### src/rtl/pwm_gen_pkg.sv
// Shared constants for the PWM board: 7-seg patterns, digit count, select idle.
`timescale 1ns/1ps
package pwm_gen_pkg;

  localparam int NUM_DIGITS = 3;

  localparam logic [5:0] SEL_IDLE = 6'b111111;

  // {dp,g,f,e,d,c,b,a}, active-low
  localparam logic [7:0] SEG_0 = 8'hC0;
  localparam logic [7:0] SEG_1 = 8'hF9;
  localparam logic [7:0] SEG_2 = 8'hA4;
  localparam logic [7:0] SEG_3 = 8'hB0;
  localparam logic [7:0] SEG_4 = 8'h99;
  localparam logic [7:0] SEG_5 = 8'h92;
  localparam logic [7:0] SEG_6 = 8'h82;
  localparam logic [7:0] SEG_7 = 8'hF8;
  localparam logic [7:0] SEG_8 = 8'h80;
  localparam logic [7:0] SEG_9 = 8'h90;
  localparam logic [7:0] SEG_BLANK = 8'hFF;

  function automatic logic [7:0] seg_decode(
    input logic [3:0] d
  );
    case (d)
      4'd0:    return SEG_0;
      4'd1:    return SEG_1;
      4'd2:    return SEG_2;
      4'd3:    return SEG_3;
      4'd4:    return SEG_4;
      4'd5:    return SEG_5;
      4'd6:    return SEG_6;
      4'd7:    return SEG_7;
      4'd8:    return SEG_8;
      4'd9:    return SEG_9;
      default: return SEG_BLANK;
    endcase
  endfunction

endpackage

### src/rtl/pwm_generator_top_tick_prescaler.sv
// Free-running P-bit counter; tick is high while the count is all-ones.
`timescale 1ns/1ps
module tick_prescaler #(
  parameter int P = 3
) (
  input  logic clk,
  input  logic rst_n,
  output logic tick
);

  logic [P-1:0] cnt;

  always_ff @(posedge clk or negedge rst_n) begin
    if (!rst_n) cnt <= '0;
    else        cnt <= cnt + 1'b1;
  end

  assign tick = &cnt;

endmodule

### src/rtl/pwm_generator_top.sv
// PWM board top: button-set duty, ramp compare, 3-digit scanned readout.
// Define BRAKE_EN to short both H-bridge inputs high at zero duty.
`timescale 1ns/1ps
module pwm_generator_top
  import pwm_gen_pkg::*;
#(
  parameter int FRECUENCY_BITS  = 3,
  parameter int RESOLUTION_BITS = 8,
  parameter int CONT_SPEED      = 4,
  parameter int SCAN_SPEED      = 3
) (
  input  logic                       clk_top,
  input  logic                       rst_top,
  input  logic                       sum_top,
  input  logic                       rest_top,
  output logic                       enaGen,
  output logic                       enaSel,
  output logic                       enaSca,
  output logic                       pwm_top,
  output logic                       rdy_top,
  output logic [RESOLUTION_BITS-1:0] valorReference,
  output logic [RESOLUTION_BITS-1:0] valueGenerator,
  output logic [3:0]                 fdig_top,
  output logic [3:0]                 sdig_top,
  output logic [3:0]                 tdig_top,
  output logic [7:0]                 seg_data1,
  output logic [7:0]                 seg_data2,
  output logic [7:0]                 seg_data3,
  output logic [5:0]                 seg_sel_top,
  output logic [7:0]                 seg_data_top,
  output logic                       in1_top,
  output logic                       in2_top
);

  localparam int RES = RESOLUTION_BITS;
  localparam logic [RES-1:0] REF_MAX = '1;
  localparam logic [RES-1:0] REF_MID =
    {1'b1, {(RES-1){1'b0}}};

  tick_prescaler #(.P(FRECUENCY_BITS)) u_gen (
    .clk   (clk_top),
    .rst_n (rst_top),
    .tick  (enaGen)
  );

  tick_prescaler #(.P(CONT_SPEED)) u_sel (
    .clk   (clk_top),
    .rst_n (rst_top),
    .tick  (enaSel)
  );

  tick_prescaler #(.P(SCAN_SPEED)) u_sca (
    .clk   (clk_top),
    .rst_n (rst_top),
    .tick  (enaSca)
  );

  always_ff @(posedge clk_top or negedge rst_top) begin
    if (!rst_top) begin
      valueGenerator <= '0;
      rdy_top        <= 1'b0;
      pwm_top        <= 1'b0;
    end else begin
      rdy_top <= enaGen && (valueGenerator == REF_MAX);
      pwm_top <= valueGenerator < valorReference;
      if (enaGen) valueGenerator <= valueGenerator + 1'b1;
    end
  end

  logic inc_ok;
  logic dec_ok;

  // Saturation is folded into the request so the case stays one-hot
  assign inc_ok = !sum_top && rest_top &&
                  (valorReference != REF_MAX);
  assign dec_ok = !rest_top && sum_top &&
                  (valorReference != '0);

  always_ff @(posedge clk_top or negedge rst_top) begin
    if (!rst_top) begin
      valorReference <= REF_MID;
    end else if (enaSel) begin
      unique case (1'b1)
        inc_ok:  valorReference <= valorReference + 1'b1;
        dec_ok:  valorReference <= valorReference - 1'b1;
        default: ;
      endcase
    end
  end

  logic [9:0] ref_w;

  assign ref_w    = 10'(valorReference);
  assign fdig_top = 4'(ref_w / 10'd100);
  assign sdig_top = 4'((ref_w % 10'd100) / 10'd10);
  assign tdig_top = 4'(ref_w % 10'd10);

  assign seg_data1 = seg_decode(fdig_top);
  assign seg_data2 = seg_decode(sdig_top);
  assign seg_data3 = seg_decode(tdig_top);

  logic [1:0] scan_idx;

  always_ff @(posedge clk_top or negedge rst_top) begin
    if (!rst_top) begin
      scan_idx <= 2'd0;
    end else if (enaSca) begin
      if (scan_idx == 2'(NUM_DIGITS - 1))
        scan_idx <= 2'd0;
      else
        scan_idx <= scan_idx + 2'd1;
    end
  end

  always_comb begin
    seg_sel_top           = SEL_IDLE;
    seg_sel_top[scan_idx] = 1'b0;
  end

  always_comb begin
    seg_data_top = seg_data3;
    case (scan_idx)
      2'd0:    seg_data_top = seg_data1;
      2'd1:    seg_data_top = seg_data2;
      default: seg_data_top = seg_data3;
    endcase
  end

`ifdef BRAKE_EN
  logic brake;

  assign brake   = (valorReference == '0);
  assign in1_top = brake ? 1'b1 : pwm_top;
  assign in2_top = brake;
`else
  assign in1_top = pwm_top;
  assign in2_top = 1'b0;
`endif

endmodule

### config.mk
export PLATFORM = ihp-sg13g2
export DESIGN_NAME = pwm_generator_top
export DESIGN_NICKNAME = d
export VERILOG_FILES = /design/src/rtl/pwm_gen_pkg.sv /design/src/rtl/pwm_generator_top_tick_prescaler.sv /design/src/rtl/pwm_generator_top.sv
export SDC_FILE = /design/constraint.sdc
export NUM_CORES = 1
export LEC_CHECK = 0
export BUFFER_PORTS_ARGS = -buffer_cell sg13g2_buf_4
export CORE_MARGIN = 18
export CORE_UTILIZATION = 55
export CTS_CLUSTER_DIAMETER = 50
export DETAILED_ROUTE_END_ITERATION = 12
export HOLD_SLACK_MARGIN = 0.15
export PLACE_DENSITY = 0.83
export SLEW_MARGIN = 20
export SYNTH_ARGS = -nofsm -noshare
export SYNTH_HDL_FRONTEND = slang
export SYNTH_SLANG_ARGS = --single-unit
### constraint.sdc
create_clock -name clk_top -period 4.1 [get_ports clk_top]
set_input_delay 0.82 -clock clk_top [delete_from_list [all_inputs] [get_ports clk_top]]
set_output_delay 0.82 -clock clk_top [all_outputs]
set_load 0.05 [all_outputs]
==> results.ini, run 1 <==
[floorplanning]
core_area_um2 = 10000
n_tap_cell = 0
die_h_um = 138
start_util_pct = 57.3
rows = 26
die_width_um = 138
pin_count = 77
die_area_um2 = 19100

[placement]
placed_cells = 512
portBuffers = 66
hpwlAfterDp_um = 10400
gp_congestion = 0.529

[power_and_ir_drop]
p_leak_nw = 257
p_switching_mw = 0.687
p_comb_share_pct = 62.3
pwr-share-seq_pct = 27.8
swShare_pct = 46.3
p_clk_share_pct = 9.9
ir_drop_v = 0.00409
cellInternalPower_mw = 0.796
power_density_nw_per_um2 = 229

[sta]
drv_slew = 0
fin_worst_skew_ns = 0.00303
tns_ns = 0
max_slew.worst_pin.slew_ns = 0.374
rsz0062_at_grt = no
finalSetupViolCount = 0
clock.fmax_mhz = 294
period_minus_slack_ns = 3.40
drv_fanout = 0
finalHoldViolCount = 0
finalCritPeriodShare_pct = 82.8
timing.slew.headroom_pct = 85.1

[min_path]
hp-start = u_sel.cnt[2]$_DFF_PN0_
hold_class = reg -> reg
hold_depth = 1
hold_end = u_sel.cnt[2]$_DFF_PN0_

[synth]
yosysSeqAreaShare_pct = 25.7
synth.top_cell.area_share_pct = 25.7
synthCells = 451
synthesis.area_um2 = 5730
synth-main-ff-cell = dfrbpq_1
ys_types = 38
synthTopCellsByArea = dfrbpq_1, o21ai_1, nor2_1, nand2_1, a21oi_1
synth.most_common_cell = nor2_1
ys_ff_latch = 30
syn_area_per_cell_um2 = 12.7
ys_warn_count = 1
netlist_top_cells_count = nor2_1, nand2_1, o21ai_1, dfrbpq_1
synth_top_area_cell = dfrbpq_1

[grt]
grt_max_degree = 9
grtUsageTotal_pct = 8.89
globalRoute.totalOverflow = 0
grt_pass1_wl_um = 20000
grt_pass1_vias = 3162
antenna_found_initial = 0

[drt]
wirelength_metal2_um = 6980
viasPerCell = 6.46
num_vias = 3377
routed-wl-metal4_um = 792
drc = 0
wl_per_cell_um = 24.1
first_pass_iters = 4
metal3WireLength_um = 4810
wl_um = 12600
ant_nets = 0
drtIter0Drc = 336

[critical_path]
rr_worst_depth = 11
r2r_setup_slack_ns = 2.14
cp-start-kind = register
required_ns = 3.28
rr_startpoint = valorReference[4]$_DFFE_PN0P_
critPathMaxFanout = 8
critPathArrivalTime_ns = 2.58
critPathCaptureType = output pin
critPathKind = reg -> out
r2r-end = valorReference[4]$_DFFE_PN0P_

[cells_and_area]
finish.utilization_pct = 64.8
nFillCells = 551
n_antenna_cell = 0
finalNonFillerCells = 523
ff_latch_area_um2 = 1470
multi_input_area_um2 = 3410
final_nets = 527
drive_gt1_share_pct = 17.0
area_growth_pct = 13.2

[cts]
hold_buffers = 0
clock-sinks = 30
postCtsResizedCells = 0
cts_max_level = 3
cts_root_buf = buf_4
cts_made_buffers = 9
cts_tree = built
clk_transition_reported_paths_ns = 0.04
clk_path_buf_depth = 2
clk_latency_ns = 0.21
cts_setup_buffers = 0

[flow_run]
maxCapViolCount = 0

[run_status]
outcome = finished, final reports clean

## power groups by stage
stage	sequential (mW)	clock (mW)	combinational (mW)
floorplan	0.428	0	0.688
global placement	0.415	0	0.909
detailed placement	0.415	0	0.915
CTS	0.412	0.150	0.918
global route	0.413	0.164	0.982
finish	0.412	0.148	0.924
## final cells by class
type | count | share of cell area [%]
inverter | 23 | 2.01
clock inverter | 2 | 0.168
clock buffer | 9 | 2.01
multi-input combinational | 341 | 52.5
timing repair buffer | 108 | 19.5
sequential | 30 | 22.7
tie | 10 | 1.12
## state kept, by name (all words and copies together) (netlist names)
| register | count |
|---|---|
| u_sel.cnt | 4 |
| valueGenerator | 8 |
| scan_idx | 2 |
| valorReference | 8 |
| u_gen.cnt | 3 |
| in1_top | 1 |
| rdy_top | 1 |
| u_sca.cnt | 3 |
## worst max path at each step
stage | cells after the start | start | to
floorplan | 13 | valorReference[4]$_DFFE_PN0P_ | seg_data_top[1]
global placement | 12 | valorReference[4]$_DFFE_PN0P_ | seg_data_top[2]
detailed placement | 14 | valorReference[4]$_DFFE_PN0P_ | seg_data_top[6]
CTS | 14 | valorReference[4]$_DFFE_PN0P_ | seg_data_top[6]
global route | 14 | valorReference[4]$_DFFE_PN0P_ | seg_data_top[6]
finish | 14 | valorReference[4]$_DFFE_PN0P_ | seg_data_top[6]
## through the flow
stage / cell area (um2) / total power [mW] / setup slack [ns] / hold slack [ns]
after detailed placement: 6340 / 1.33 / 0.997 / 0.274
after global routing: 6480 / 1.56 / 0.422 / 0.306
after global placement: 6340 / 1.32 / 1.09 / 0.269
after CTS: 6480 / 1.48 / 0.753 / 0.284
after floorplan: 5790 / 1.12 / 1.01 / 0.257
final: 6480 / 1.48 / 0.704 / 0.284
## kinds of logic after synthesis
group	synth area share, %
AO/OA/AOI/OAI	18.4
XOR/XNOR	6.59
buffers and inverters	14.6
flip-flops	25.7
multiplexers	2.88
other	0.253
AND/OR/NAND/NOR	31.6
## critical path: stages, from the launching register on
cell	delay, ns
dfrbpq_1	0.26
buf_1	0.18
buf_1	0.20
nor3_2	0.09
o21ai_1	0.10
nand4_1	0.16
a221oi_1	0.33
buf_1	0.22
buf_1	0.19
nor2_1	0.10
nor2_1	0.07
a221oi_1	0.08
or3_1	0.16
mux2_1	0.12
buf_4	0.11
## per-layer routing
| layer | share of wire, % | up-vias | global-route usage (%) |
|---|---|---|---|
| Metal1 | - | 1680 | - |
| Metal2 | 55 | 1544 | 25.2 |
| Metal3 | 38 | 153 | 11.8 |
| Metal4 | 6.3 | 0 | 0.414 |
| Metal5 | 0 | - | 0 |
## cell usage in the layout, fill, tap and decap left out, drive strengths merged, types with 6 or more instances in the layout
master | synthesis | layout
tiehi | 1 | 6
xnor2 | 17 | 17
inv | 23 | 25
and3 | 8 | 8
or2 | 8 | 8
xor2 | 9 | 9
and2 | 17 | 17
dfrbpq | 30 | 30
a21oi | 29 | 29
buf | 55 | 117
nand4 | 6 | 6
nor2 | 46 | 46
mux2 | 9 | 9
a21o | 6 | 6
o21ai | 36 | 36
nor2b | 17 | 17
nand2 | 37 | 37
a221oi | 11 | 11
nand2b | 18 | 18
a22oi | 21 | 21
nor3 | 19 | 19
nand3 | 15 | 15
(Power assumes the default switching activity.)
==> inputs of run 2 (changes only) <==
ABC_AREA = 1   (was not set)
CORE_UTILIZATION = 49   (was 55)
PLACE_DENSITY = 0.82   (was 0.83)
clock period = 3.12 ns   (was 4.1 ns; I/O delays follow)
==> results.ini, run 2 <==
[floorplanning]
die_h_um = 128  ; was 138 um
rows = 24  ; was 26
pin_count = 77  ; unchanged
die_area_um2 = 16500  ; was 19,100 um2
core_area_um2 = 8360  ; was 10,000 um2
start_util_pct = 50.1  ; was 57.3%
n_tap_cell = 0  ; unchanged
die_width_um = 128  ; was 138 um

[critical_path]
critPathKind = reg -> out  ; unchanged
critPathArrivalTime_ns = 3.00  ; was 2.58 ns
critPathMostFrequentCell = nand2_2  ; was buf_1
cp-start-kind = register  ; unchanged
critPathMaxFanout = 7  ; was 8
required_ns = 2.50  ; was 3.28 ns
critPathMaxStageDelay_ns = 0.20  ; was 0.33 ns
crit_path_top_delay_cell = dfrbpq_2  ; was a221oi_1
critPathCaptureType = output pin  ; unchanged

[cells_and_area]
top_regs = valorReference (8), valueGenerator (8), u_sel.cnt (4)  ; unchanged
n_antenna_cell = 0  ; unchanged
final_common_cell = buf_1  ; was buf_4
final_cell_mix = buf_1, buf_4, nand2_2  ; was buf_4, nor2_1, buf_1
finish.utilization_pct = 76.8  ; was 64.8%
final_nets = 501  ; was 527
drive_gt1_share_pct = 36.7  ; was 17.0%
stdcell_area_um2 = 6420  ; was 6480 um2
area_growth_pct = 53.2  ; was 13.2%

[sta]
period_minus_slack_ns = 3.62
fin_worst_skew_ns = 0.00473  ; was 0.00303 ns
setup_ws_ns = -0.504  ; was 0.704 ns
drv_slew = 0  ; unchanged
clock.fmax_mhz = 276
finalCritPeriodShare_pct = 116
tns_ns = -8.72  ; was 0 ns
timing.slew.headroom_pct = 89.3  ; was 85.1%
drv_fanout = 0  ; unchanged
finalSetupViolCount = 25  ; was 0
finalHoldViolCount = 0  ; unchanged
rsz0062_at_grt = yes  ; was no
max_slew.worst_pin.slew_ns = 0.268  ; was 0.374 ns

[grt]
grtUsageTotal_pct = 8.70  ; was 8.89%
grt_pass1_wl_um = 16100  ; was 20,000 um
globalRoute.totalOverflow = 0  ; unchanged
grt_max_degree = 9  ; unchanged
grt_pass1_vias = 2572  ; was 3,162
antenna_found_initial = 0  ; unchanged

[synth]
synth_top_area_cell = dfrbpq_1  ; unchanged
netlist_top_cells_count = nand2_1, inv_1, dfrbpq_1, nor2_1, nand3_1  ; was nor2_1, nand2_1, o21ai_1, dfrbpq_1
synthTopCellsByArea = dfrbpq_1, nand2_1, xnor2_1, inv_1, nand2_2  ; was dfrbpq_1, o21ai_1, nor2_1, nand2_1, a21oi_1
synth.top_cell.area_share_pct = 35.1  ; was 25.7%
synthCells = 345  ; was 451
synth.most_common_cell = nand2_1  ; was nor2_1
syn_area_per_cell_um2 = 12.1  ; was 12.7 um2
synthesis.area_um2 = 4190  ; was 5730 um2
ys_types = 29  ; was 38
ys_warn_count = 1  ; unchanged
synth-main-ff-cell = dfrbpq_1  ; unchanged
yosysSeqAreaShare_pct = 35.1  ; was 25.7%
ys_ff_latch = 30  ; unchanged

[drt]
ant_nets = 0  ; unchanged
wirelength_metal2_um = 6410  ; was 6980 um
wl_per_cell_um = 23.2  ; was 24.1 um
first_pass_iters = 4  ; unchanged
viasPerCell = 5.69  ; was 6.46
drtIter0Drc = 223  ; was 336
routed-wl-metal4_um = 773  ; was 792 um
metal3WireLength_um = 4450  ; was 4810 um
wl_um = 11600  ; was 12,600 um
num_vias = 2850  ; was 3,377
drc = 0  ; unchanged

[flow_run]
maxCapViolCount = 0  ; unchanged

[run_status]
violations = setup timing
outcome = complete, but fails checks  ; was finished, final reports clean

[cts]
clk_path_buf_depth = 2  ; unchanged
hold_buffers = 0  ; unchanged
clock-sinks = 30  ; unchanged
clk_latency_ns = 0.22  ; was 0.21 ns
cts_max_level = 3  ; unchanged
cts_made_buffers = 9  ; unchanged
cts_tree = built  ; unchanged
clk_transition_reported_paths_ns = 0.04  ; about the same
cts_root_buf = buf_4  ; unchanged

[placement]
gp_congestion = 0.494  ; was 0.529
place_area_um2 = 5340  ; was 6340 um2
hpwlAfterDp_um = 7680  ; was 10,400 um
portBuffers = 66  ; unchanged

[min_path]
hold_class = reg -> reg  ; unchanged

-- run 2: cell type report --
| class | instances | area [um2] |
|---|---|---|
| multi-input cells | 240 | 2400 |
| repair buffers | 153 | 1950 |
| fillers | 363 | 1940 |
| flip-flops and latches | 30 | 1480 |
| inverters | 53 | 345 |
| clock buffers | 13 | 160 |
| tie cells | 10 | 72.6 |
| clock inverters | 2 | 10.9 |
-- run 2: cells by family after synthesis --
logic type      count (synthesis)  synth area share, %
flops                          30                 35.1
xor+xnor                       25                 8.66
buf+inv                        73                 11.0
simple gates                  165                 33.6
other cells                     2                0.346
compound gates                 50                 11.3
-- run 2: metal layers --
| layer | track usage [%] | vias up | part of all wire, % |
|---|---|---|---|
| Metal5 | 0 | - | 0 |
| Metal2 | 24.3 | 1278 | 55 |
| Metal3 | 12.0 | 160 | 38 |
| Metal4 | 0 | 0 | 6.6 |
| Metal1 | - | 1412 | - |
-- run 2: what timing repair did --
action,4_1_cts,5_1_grt
resized for setup,27,43
setup buffers,46,29
setup endpoints to repair,23,25
hold endpoints to repair,0,0
pin swaps,17,33
-- run 2: stage by stage --
stage,instances,hold slack (ns),worst slack (ns)
6_report,501,0.271,-0.504
5_1_grt,501,0.289,-0.746
4_1_cts,484,0.273,-0.165
3_5_place_dp,423,0.265,-0.126
3_3_place_gp,423,0.257,0.0201
2_1_floorplan,353,0.248,-0.870
-- run 2: worst paths after layout --
path / from / end / slack (ns) / depth (start not counted)
max: valorReference[6]$_DFFE_PN0P_ / seg_data_top[0] / -0.50 / 30
min: u_sca.cnt[0]$_DFF_PN0_ / u_sca.cnt[0]$_DFF_PN0_ / 0.27 / 1
max reg2reg: valorReference[2]$_DFFE_PN0P_ / valorReference[7]$_DFFE_PN1P_ / 0.94 / 17
min reg2reg: u_sca.cnt[0]$_DFF_PN0_ / u_sca.cnt[0]$_DFF_PN0_ / 0.27 / 1
max in group asynchronous: rst_top / scan_idx[1]$_DFFE_PN0P_ / 1.81 / 4
min in group asynchronous: rst_top / valueGenerator[7]$_DFFE_PN0P_ / 0.58 / 1
-- run 2: critical path: cells and delay by family (launching register included) --
family | cells | cell delay, ns
and+or+nand+nor | 20 | 1.77
buffers and inverters | 8 | 0.68
DFF | 1 | 0.20
AOI/OAI and AO/OA | 2 | 0.11
Power of run 2 is not shown: default switching activity piles up to over one toggle a cycle in this logic, so the estimate is an artifact.
==> inputs of run 3 (changes only) <==
CORE_MARGIN = not set   (was 18)
==> results.ini, run 3 (synthesized netlist as in run 2, its figures left out) <==
[run_status]
outcome = complete, but fails checks  ; unchanged
violations = setup timing  ; unchanged

[drt]
routed-wl-metal4_um = 1310  ; was 773 um
first_pass_iters = 4  ; unchanged
drtIter0Drc = 292  ; was 223
wl_per_cell_um = 24.0  ; was 23.2 um
num_vias = 3071  ; was 2,850
wirelength_metal2_um = 6650  ; was 6410 um
ant_nets = 0  ; unchanged
viasPerCell = 5.72  ; was 5.69
wl_um = 12900  ; was 11,600 um
metal3WireLength_um = 4920  ; was 4450 um
drc = 0  ; unchanged

[cells_and_area]
final_nets = 536  ; was 501
final_cell_mix = buf_1, buf_4, nand2_2, nand2_1, inv_1  ; was buf_1, buf_4, nand2_2
area_growth_pct = 58.6  ; was 53.2%
final_common_cell = buf_1  ; unchanged
top_regs = valorReference (8), valueGenerator (8), u_sel.cnt (4)  ; unchanged
nFillCells = 345  ; was 363
drive_gt1_share_pct = 33.1  ; was 36.7%
n_antenna_cell = 0  ; unchanged

[floorplanning]
n_tap_cell = 0  ; unchanged
die_h_um = 127  ; was 128 um
rows = 24  ; unchanged
core_area_um2 = 8360  ; unchanged
die_width_um = 127  ; was 128 um
start_util_pct = 50.1  ; unchanged
die_area_um2 = 16200  ; was 16,500 um2
pin_count = 77  ; unchanged

[sta]
max_slew.worst_pin.slew_ns = 0.259  ; was 0.268 ns
timing.slew.headroom_pct = 89.7  ; was 89.3%
drv_fanout = 0  ; unchanged
fin_worst_skew_ns = 0.00680  ; was 0.00473 ns
finalCritPeriodShare_pct = 123  ; was 116%
period_minus_slack_ns = 3.83  ; was 3.62 ns
clock.fmax_mhz = 261  ; was 276 MHz
finalSetupViolCount = 29  ; was 25
drv_slew = 0  ; unchanged
rsz0062_at_grt = yes  ; unchanged
hold_ws_ns = 0.267  ; was 0.271 ns
finalHoldViolCount = 0  ; unchanged
setup_ws_ns = -0.711  ; was -0.504 ns

[cts]
cts_made_buffers = 9  ; unchanged
clock-sinks = 30  ; unchanged
cts_root_buf = buf_4  ; unchanged
clk_path_buf_depth = 2  ; unchanged
clk_latency_ns = 0.21  ; was 0.22 ns
cts_max_level = 3  ; unchanged
hold_buffers = 0  ; unchanged
cts_tree = built  ; unchanged
clk_transition_reported_paths_ns = 0.04  ; about the same

[critical_path]
required_ns = 2.50  ; about the same
critPathCaptureType = output pin  ; unchanged
critical_path_buf_inv_count = 4  ; was 8
crit_path_top_delay_cell = dfrbpq_2  ; unchanged
critical-path-top-delay-family = simple AND/OR/NAND/NOR gates  ; unchanged
critPathKind = reg -> out  ; unchanged
critPathMostFrequentCell = nand2_2  ; unchanged
critPathArrivalTime_ns = 3.21  ; was 3.00 ns
critPathMaxFanout = 7  ; unchanged
critPathMaxStageDelay_ns = 0.21  ; was 0.20 ns
cp-start-kind = register  ; unchanged

[grt]
grt_pass1_wl_um = 18000  ; was 16,100 um
grt_pass1_vias = 2804  ; was 2,572
grt_max_degree = 9  ; unchanged
globalRoute.totalOverflow = 0  ; unchanged
antenna_found_initial = 0  ; unchanged
grtUsageTotal_pct = 9.97  ; was 8.70%

[placement]
portBuffers = 66  ; unchanged
gp_congestion = 0.496  ; was 0.494
hpwlAfterDp_um = 7610  ; was 7680 um

[min_path]
hold_class = reg -> reg  ; unchanged

[flow_run]
maxCapViolCount = 0  ; unchanged

==> run 3: cell types whose count changed in the layout (fill, tap and decap cells not counted), sizes merged <==
cell,change
buf,+36
==> run 3: worst reg2reg max path: stages, from the launching register on <==
cell	delay (ns)
dfrbpq_1	0.19
buf_1	0.16
inv_1	0.15
nand2_1	0.08
o21ai_1	0.13
nand2_1	0.25
xnor2_1	0.18
and2_1	0.09
a21oi_1	0.11
inv_1	0.06
a21oi_1	0.11
a21oi_1	0.13
nor2_1	0.08
nor2_1	0.07
nand3_1	0.05
nand2_1	0.06
xnor2_1	0.10
a21oi_1	0.07
==> run 3: path summary, 6_finish.rpt <==
kind                                                from                            end  slack, ns  depth (start not counted)
setup / recovery           valorReference[6]$_DFFE_PN0P_                seg_data_top[5]      -0.71                         29
hold / removal                    u_sca.cnt[0]$_DFF_PN0_         u_sca.cnt[0]$_DFF_PN0_       0.27                          1
setup reg to reg           valorReference[2]$_DFFE_PN0P_  valorReference[7]$_DFFE_PN1P_       0.96                         17
hold reg to reg                   u_sca.cnt[0]$_DFF_PN0_         u_sca.cnt[0]$_DFF_PN0_       0.27                          1
max in group asynchronous                        rst_top        scan_idx[0]$_DFFE_PN0P_       2.00                          3
min in group asynchronous                        rst_top  valorReference[4]$_DFFE_PN0P_       0.81                          2
==> run 3: routing by layer <==
layer	global-route usage, %	share of wire (%)	up-vias
Metal2	27.5	52	1406
Metal1	-	-	1473
Metal5	0	0	-
Metal3	13.1	38	192
Metal4	1.15	10	0
==> run 3: metrics by stage <==
stage               utilization [%]  setup slack (ns)  instance area [um2]  TNS [ns]  std cells
finish                         79.5            -0.711                 6650    -14.00        537
global route                   79.5            -0.946                 6650    -20.95        537
CTS                            75.8            -0.135                 6340     -1.77        522
detailed placement             64.0            -0.125                 5350    -0.742        424
global placement               64.0            0.0297                 5350         0        424
floorplan                         -            -0.870                 4370     -8.88        353
==> run 3: area by class of cell <==
type	count	area (um2)	share of cell area, %
flip-flops and latches	30	1480	22.2
inverters	53	345	5.19
clock buffers	14	167	2.51
tie cells	10	72.6	1.09
repair buffers	188	2180	32.8
clock inverters	2	10.9	0.164
multi-input cells	240	2390	36.0
==> run 3: repair_timing <==
| item | 4_1_cts | 5_1_grt |
|---|---|---|
| endpoints found under the hold margin | 0 | 0 |
| endpoints found under the setup margin | 23 | 29 |
| resized for setup | 36 | 37 |
| pin swaps | 26 | 26 |
| setup buffers | 84 | 28 |
| gates cloned | 0 | 0 |
Power of run 3 is left out for the same reason.
